--- src/rtl/dequantize_rescale.sv ---
// dequantize_rescale: int8 activation -> int32 accumulator-domain rescaler.
// Three-stage stallable pipeline: offset + pre-shift, Q31 high-word multiply,
// rounding right shift. Define DEQ_SAT_EN to saturate the pre-shift and the
// (-1.0 x -1.0) multiply corner instead of wrapping.
//
// Handshake: a beat moves on in_valid & in_ready, and out on out_valid & out_ready.
// in_ready = adv = out_ready | ~out_valid; every stage advances together on adv
// and holds otherwise, so out_data/out_last are stable while stalled.
module dequantize_rescale #(
  parameter int FRAME_CNT_W = 16,
  parameter int SHIFT_MAX   = 31
) (
  input  logic                   clk,
  input  logic                   rst,
  input  logic                   in_valid,
  output logic                   in_ready,
  input  logic [7:0]             in_data,
  input  logic                   in_last,
  input  logic [31:0]            in_offset,
  input  logic [31:0]            in_multi,
  input  logic [31:0]            in_shift,
  output logic                   out_valid,
  input  logic                   out_ready,
  output logic [31:0]            out_data,
  output logic                   out_last,
  output logic [FRAME_CNT_W-1:0] elem_cnt,
  output logic                   busy
);

  localparam int SH_W = $clog2(SHIFT_MAX + 1);

  logic                   adv;
  logic                   accept;

  // Stage 0 register: pre-shifted value plus the config it travels with.
  logic                   s0_valid_q, s0_valid_d;
  logic                   s0_last_q, s0_last_d;
  logic [31:0]            s0_b_q, s0_b_d;
  logic [31:0]            s0_multi_q, s0_multi_d;
  logic [SH_W-1:0]        s0_rs_q, s0_rs_d;
  // Stage 1 register: rounded high word of the product.
  logic                   s1_valid_q, s1_valid_d;
  logic                   s1_last_q, s1_last_d;
  logic [31:0]            s1_m_q, s1_m_d;
  logic [SH_W-1:0]        s1_rs_q, s1_rs_d;
  // Output register.
  logic                   out_valid_q, out_valid_d;
  logic                   out_last_q, out_last_d;
  logic [31:0]            out_data_q, out_data_d;
  logic [FRAME_CNT_W-1:0] cnt_q, cnt_d;

  // Datapath intermediates.
  logic [31:0]            a_s0;
  logic [31:0]            neg_shift;
  logic [SH_W-1:0]        ls_s0;
  logic [SH_W-1:0]        rs_s0;
  logic [31:0]            b_s0;
`ifdef DEQ_SAT_EN
  logic [63:0]            wide_s0;
`endif
  logic [63:0]            p_s1;
  logic [31:0]            m_s1;
  logic [31:0]            mask_s2;
  logic [31:0]            rem_s2;
  logic [31:0]            thr_s2;
  logic signed [31:0]     sra_s2;
  logic [31:0]            res_s2;
  logic                   unused_bits;

  assign adv    = out_ready | ~out_valid_q;
  assign accept = in_valid & adv;

  // Stage 0 math: add offset, split the signed shift into clipped left/right amounts, pre-shift.
  always_comb begin
    a_s0      = {{24{in_data[7]}}, in_data} + in_offset;
    neg_shift = 32'd0 - in_shift;
    ls_s0     = '0;
    rs_s0     = '0;
    if (!in_shift[31]) begin
      if ($signed(in_shift) > SHIFT_MAX) ls_s0 = SH_W'(SHIFT_MAX);
      else                               ls_s0 = in_shift[SH_W-1:0];
    end else begin
      if ($signed(in_shift) < -SHIFT_MAX) rs_s0 = SH_W'(SHIFT_MAX);
      else                                rs_s0 = neg_shift[SH_W-1:0];
    end
`ifdef DEQ_SAT_EN
    wide_s0 = {{32{a_s0[31]}}, a_s0} << ls_s0;
    // In range only if every bit from 31 upward agrees with the sign.
    if ((&wide_s0[63:31]) || !(|wide_s0[63:31])) b_s0 = wide_s0[31:0];
    else b_s0 = a_s0[31] ? 32'h8000_0000 : 32'h7FFF_FFFF;
`else
    b_s0 = a_s0 << ls_s0;
`endif
  end

  // Stage 1 math: signed 32x32 product, keep the high word rounded half up.
  always_comb begin
    // Low 64 bits of a product are the same for signed or unsigned operands.
    p_s1 = {{32{s0_b_q[31]}}, s0_b_q} * {{32{s0_multi_q[31]}}, s0_multi_q};
    m_s1 = p_s1[63:32] + {31'd0, p_s1[31]};
`ifdef DEQ_SAT_EN
    if (s0_b_q == 32'h8000_0000 && s0_multi_q == 32'h8000_0000) m_s1 = 32'h7FFF_FFFF;
`endif
  end

  // Stage 2 math: arithmetic right shift with round-half-away-from-zero correction.
  always_comb begin
    mask_s2 = (32'd1 << s1_rs_q) - 32'd1;
    rem_s2  = s1_m_q & mask_s2;
    thr_s2  = (mask_s2 >> 1) + {31'd0, s1_m_q[31]};
    sra_s2  = $signed(s1_m_q) >>> s1_rs_q;
    res_s2  = sra_s2 + {31'd0, (rem_s2 > thr_s2)};
  end

  assign unused_bits = ^{neg_shift[31:SH_W], p_s1[30:0]};

  // Next state: whole pipe shifts on adv, otherwise every stage holds.
  always_comb begin
    s0_valid_d  = s0_valid_q;
    s0_last_d   = s0_last_q;
    s0_b_d      = s0_b_q;
    s0_multi_d  = s0_multi_q;
    s0_rs_d     = s0_rs_q;
    s1_valid_d  = s1_valid_q;
    s1_last_d   = s1_last_q;
    s1_m_d      = s1_m_q;
    s1_rs_d     = s1_rs_q;
    out_valid_d = out_valid_q;
    out_last_d  = out_last_q;
    out_data_d  = out_data_q;
    cnt_d       = cnt_q;
    if (adv) begin
      s0_valid_d = in_valid;
      if (in_valid) begin
        s0_last_d  = in_last;
        s0_b_d     = b_s0;
        s0_multi_d = in_multi;
        s0_rs_d    = rs_s0;
      end
      s1_valid_d = s0_valid_q;
      if (s0_valid_q) begin
        s1_last_d = s0_last_q;
        s1_m_d    = m_s1;
        s1_rs_d   = s0_rs_q;
      end
      out_valid_d = s1_valid_q;
      if (s1_valid_q) begin
        out_last_d = s1_last_q;
        out_data_d = res_s2;
      end
    end
    if (accept) cnt_d = in_last ? '0 : cnt_q + 1'b1;
  end

  // State registers, cleared asynchronously so in-flight beats are dropped on reset.
  always_ff @(posedge clk or posedge rst) begin
    if (rst) begin
      s0_valid_q  <= 1'b0;
      s0_last_q   <= 1'b0;
      s0_b_q      <= '0;
      s0_multi_q  <= '0;
      s0_rs_q     <= '0;
      s1_valid_q  <= 1'b0;
      s1_last_q   <= 1'b0;
      s1_m_q      <= '0;
      s1_rs_q     <= '0;
      out_valid_q <= 1'b0;
      out_last_q  <= 1'b0;
      out_data_q  <= '0;
      cnt_q       <= '0;
    end else begin
      s0_valid_q  <= s0_valid_d;
      s0_last_q   <= s0_last_d;
      s0_b_q      <= s0_b_d;
      s0_multi_q  <= s0_multi_d;
      s0_rs_q     <= s0_rs_d;
      s1_valid_q  <= s1_valid_d;
      s1_last_q   <= s1_last_d;
      s1_m_q      <= s1_m_d;
      s1_rs_q     <= s1_rs_d;
      out_valid_q <= out_valid_d;
      out_last_q  <= out_last_d;
      out_data_q  <= out_data_d;
      cnt_q       <= cnt_d;
    end
  end

  assign in_ready  = adv;
  assign out_valid = out_valid_q;
  assign out_last  = out_last_q;
  assign out_data  = out_data_q;
  assign elem_cnt  = cnt_q;
  assign busy      = s0_valid_q | s1_valid_q | out_valid_q;

endmodule

--- config.mk ---
export PLATFORM = ihp-sg13g2
export DESIGN_NAME = dequantize_rescale
export DESIGN_NICKNAME = d
export VERILOG_FILES = /design/src/rtl/dequantize_rescale.sv
export SDC_FILE = /design/constraint.sdc
export NUM_CORES = 2
export LEC_CHECK = 0
export BUFFER_PORTS_ARGS = -buffer_cell sg13g2_buf_4
export CORE_ASPECT_RATIO = 0.8
export CORE_MARGIN = 20
export CORE_UTILIZATION = 60
export DETAILED_ROUTE_END_ITERATION = 12
export PLACE_DENSITY = 0.75
export SLEW_MARGIN = 20
export SYNTH_ARGS = -nofsm -noshare
export SYNTH_HDL_FRONTEND = slang
export SYNTH_SLANG_ARGS = --single-unit
--- constraint.sdc ---
create_clock -name clk -period 6.45 [get_ports clk]
set_clock_uncertainty 0.1 [all_clocks]
set_input_delay 0.645 -clock clk [delete_from_list [all_inputs] [get_ports clk]]
set_output_delay 0.645 -clock clk [all_outputs]
set_load 0.02 [all_outputs]
==> summary.md <==
| Metric | Value |
|---|---|
| Post-Synthesis Cell Area | 124000 um^2 |
| Filler cells | 11336 |
| PortBufs | 160 |
| Tightest Pin Transition | 0.599 ns |
| DRT Pass-1 Iters | 7 |
| Commonest non-fill, non-tap cell in the layout | nand2_1 |
| Chip Width | 547 um |
| Detail Route Metal4 WL | 20100 um |
| Overflow after GRT | 0 |
| Initial Util | 60.8% |
| End point of the critical path | s1_m_q[31] |
| Multi-input logic area | 97600 um^2 |
| FF+latch area | 7890 um^2 |
| Global-route wire length before repair | 447000 um |
| CP max FO | 8 |
| R2r startpoint | s0_multi_q[18] |
| Critical path arrival | 6.33 ns |
| H-tree depth reported by CTS | 5 |
| Die ar. | 244000 um^2 |
| Fin crit period | 6.25 ns |
| Crit Path Category | reg -> reg |
| CP Capture Type | flip-flop |
| Number of nets in the layout | 11945 |
| Post-CTS Hold Fix Bufs | 0 |
| Worst setup SP type | flip-flop |
| Slew HR | 76.1% |
| # clock sinks | 160 |
| Final-report max-slew violation count | 0 |
| Worst Setup SP | s0_multi_q[18] |
| FF-to-FF End | s1_m_q[31] |
| DP HPWL | 251000 um |
| Reg-to-reg slack, setup | 0.20 ns |
| DRC viols | 0 |
| Worst EP required | 6.53 ns |
| Most frequent cells in the layout | nand2_1, xnor2_1, buf_1, o21ai_1, nor2_1 |
| Post-synth cell types | 44 |
| Final ANT Viol Nets | 0 |
| Via Count | 75523 |
| Syn-to-layout area delta | 3.74% |
| Initial drt markers | 4892 |
| Gr usage total | 14.9% |
| TritonCTS Buffers | 49 |
| # Taps | 0 |
| Initial antenna violation count | 0 |
| Final setup fails | 0 |
| Root Buffer | buf_16 |
| Mean post-synth cell area | 11.1 um^2 |
| Fin. Hold Viols | 0 |
| Clock Latency Late Sink | 0.33 ns |
| CTS tree | built |
| Site row count | 106 |
| Placer Congestion | 0.552 |
| Vias in the first global route | 69342 |
| Clk slew on worst S/H paths | 0.02 ns |
| Final WL | 300000 um |
| RSZ-0062 raised after global routing | yes |
| Number of max-cap violations | 0 |
| Metal2 WL | 129000 um |
| HP Class | reg -> reg |
| Prevailing post-synth register cell | dfrbpq_1 |
| Via-to-Cell Ratio | 6.38 |
| Worst reg-to-reg path cell count | 51 |
| Warnings from Yosys | 1 |
| Synth Register Bits | 160 |
| DR WL/cell | 25.4 um |
| Fmax | 160 MHz |
| Status | finished with violations |
| Final core occ | 63.1% |
| DR WL Metal3 | 149000 um |
| Fin crit share | 96.8% |
| Slowest CP cell | nor4_2 |
| Core area | 203000 um^2 |
| Boundary Pins | 161 |
| Max Buffers Root-to-Sink | 3 |
| Sequential share of the synthesized area | 6.35% |
| Critical path's largest stage delay | 0.21 ns |
| DIE HEIGHT | 446 um |
| Failing checks | max-fanout violations |
| Largest net degree at the start of global routing | 17 |
| Synth Instances | 11094 |
| Max-fanout violation count | 1 |
| Net Count, Synth | 11203 |
| Share of layout cells above drive strength 1 | 7.73% |
==> how the worst min path moves through the flow <==
stage	slack [ns]	to	cells past startpoint	startpoint
floorplan	0.16	s0_rs_q[0]	2	s0_rs_q[0]
global placement	0.18	out_data[16]	2	out_data[16]
detailed placement	0.18	out_data[24]	2	out_data[24]
CTS	0.19	out_data[24]	2	out_data[24]
global route	0.20	out_data[7]	2	out_data[7]
finish	0.18	out_data[24]	2	out_data[24]
==> critical path, delay by kind of cell (launching register included) <==
kind | cells | cell delay [ns]
simple gates | 17 | 2.16
buf+inv | 17 | 1.69
compound gates | 11 | 1.10
xor+xnor | 6 | 0.85
flops | 1 | 0.20
==> layer usage <==
layer	global-route usage (%)	share of wire, %	vias to the layer above
Metal1	-	-	37821
Metal2	31.3	43	33941
Metal3	27.8	50	3603
Metal4	0.727	6.7	158
Metal5	0.125	0.61	-
==> repair_timing <==
action,4_1_cts,5_1_grt
endpoints found under the setup margin,7,15
setup buffers,56,375
pin swaps,47,350
gates resized for setup,20,283
==> kinds of logic after synthesis <==
logic type,after synthesis,share of synthesized area [%]
and+or+nand+nor,4404,29.8
AOI/OAI and AO/OA,2471,19.7
xor gates and xnor gates,2219,26.1
buffers and inverters,1641,15.0
muxes,199,3.12
DFF,160,6.35
==> stage by stage <==
| step | setup slack [ns] | hold WS, ns | cells | area, um^2 | TNS (ns) |
|---|---|---|---|---|---|
| CTS | 0.00258 | 0.186 | 11461 | 124000 | 0 |
| global route | -0.219 | 0.196 | 11834 | 128000 | -0.892 |
| global placement | 0.0601 | 0.178 | 11352 | 121000 | 0 |
| finish | 0.204 | 0.183 | 11835 | 128000 | 0 |
| floorplan | 0.821 | 0.162 | 11094 | 124000 | 0 |
| detailed placement | -0.0357 | 0.180 | 11356 | 121000 | -0.0964 |
==> flip-flops by register name (all words and copies together), names as in the netlist, 5 cells and up <==
signal	cells
out_data	32
s0_b_q	32
s0_multi_q	32
s1_m_q	32
elem_cnt	16
s0_rs_q	5
s1_rs_q	5
==> synth_stat cells (76+ instances only) <==
library cell  number  area (um^2)
nand2b_1         244         2210
buf_8            242         5710
mux2_1           187         3390
a221oi_1          79         1150
a21oi_1          674         6110
a22oi_1          297         3220
inv_1            247         1340
nor3_1           156         1420
xor2_1           557         8080
dfrbpq_1         160         7840
nor2_1           748         5430
nand2_1         1849        13400
buf_4            124         1800
and2_1           266         2410
nand4_1          237         2580
o21ai_1         1172        10600
nor2b_1          184         1670
buf_1            760         5520
nand3_1          201         1820
a21o_1           227         2880
or2_1            219         1990
buf_2            217         1970
and3_1            76          965
xnor2_1         1662        24100
==> final cells by class <==
type / instances / area share, %
diodes: 1 / 0.00425
clock buffers: 49 / 1.73
inverters: 250 / 1.07
multi-input cells: 9293 / 76.2
flip-flops and latches: 160 / 6.16
repair buffers: 2082 / 14.8
Power is not shown: default switching activity piles up to over one toggle a cycle in this logic, so the estimate is an artifact.
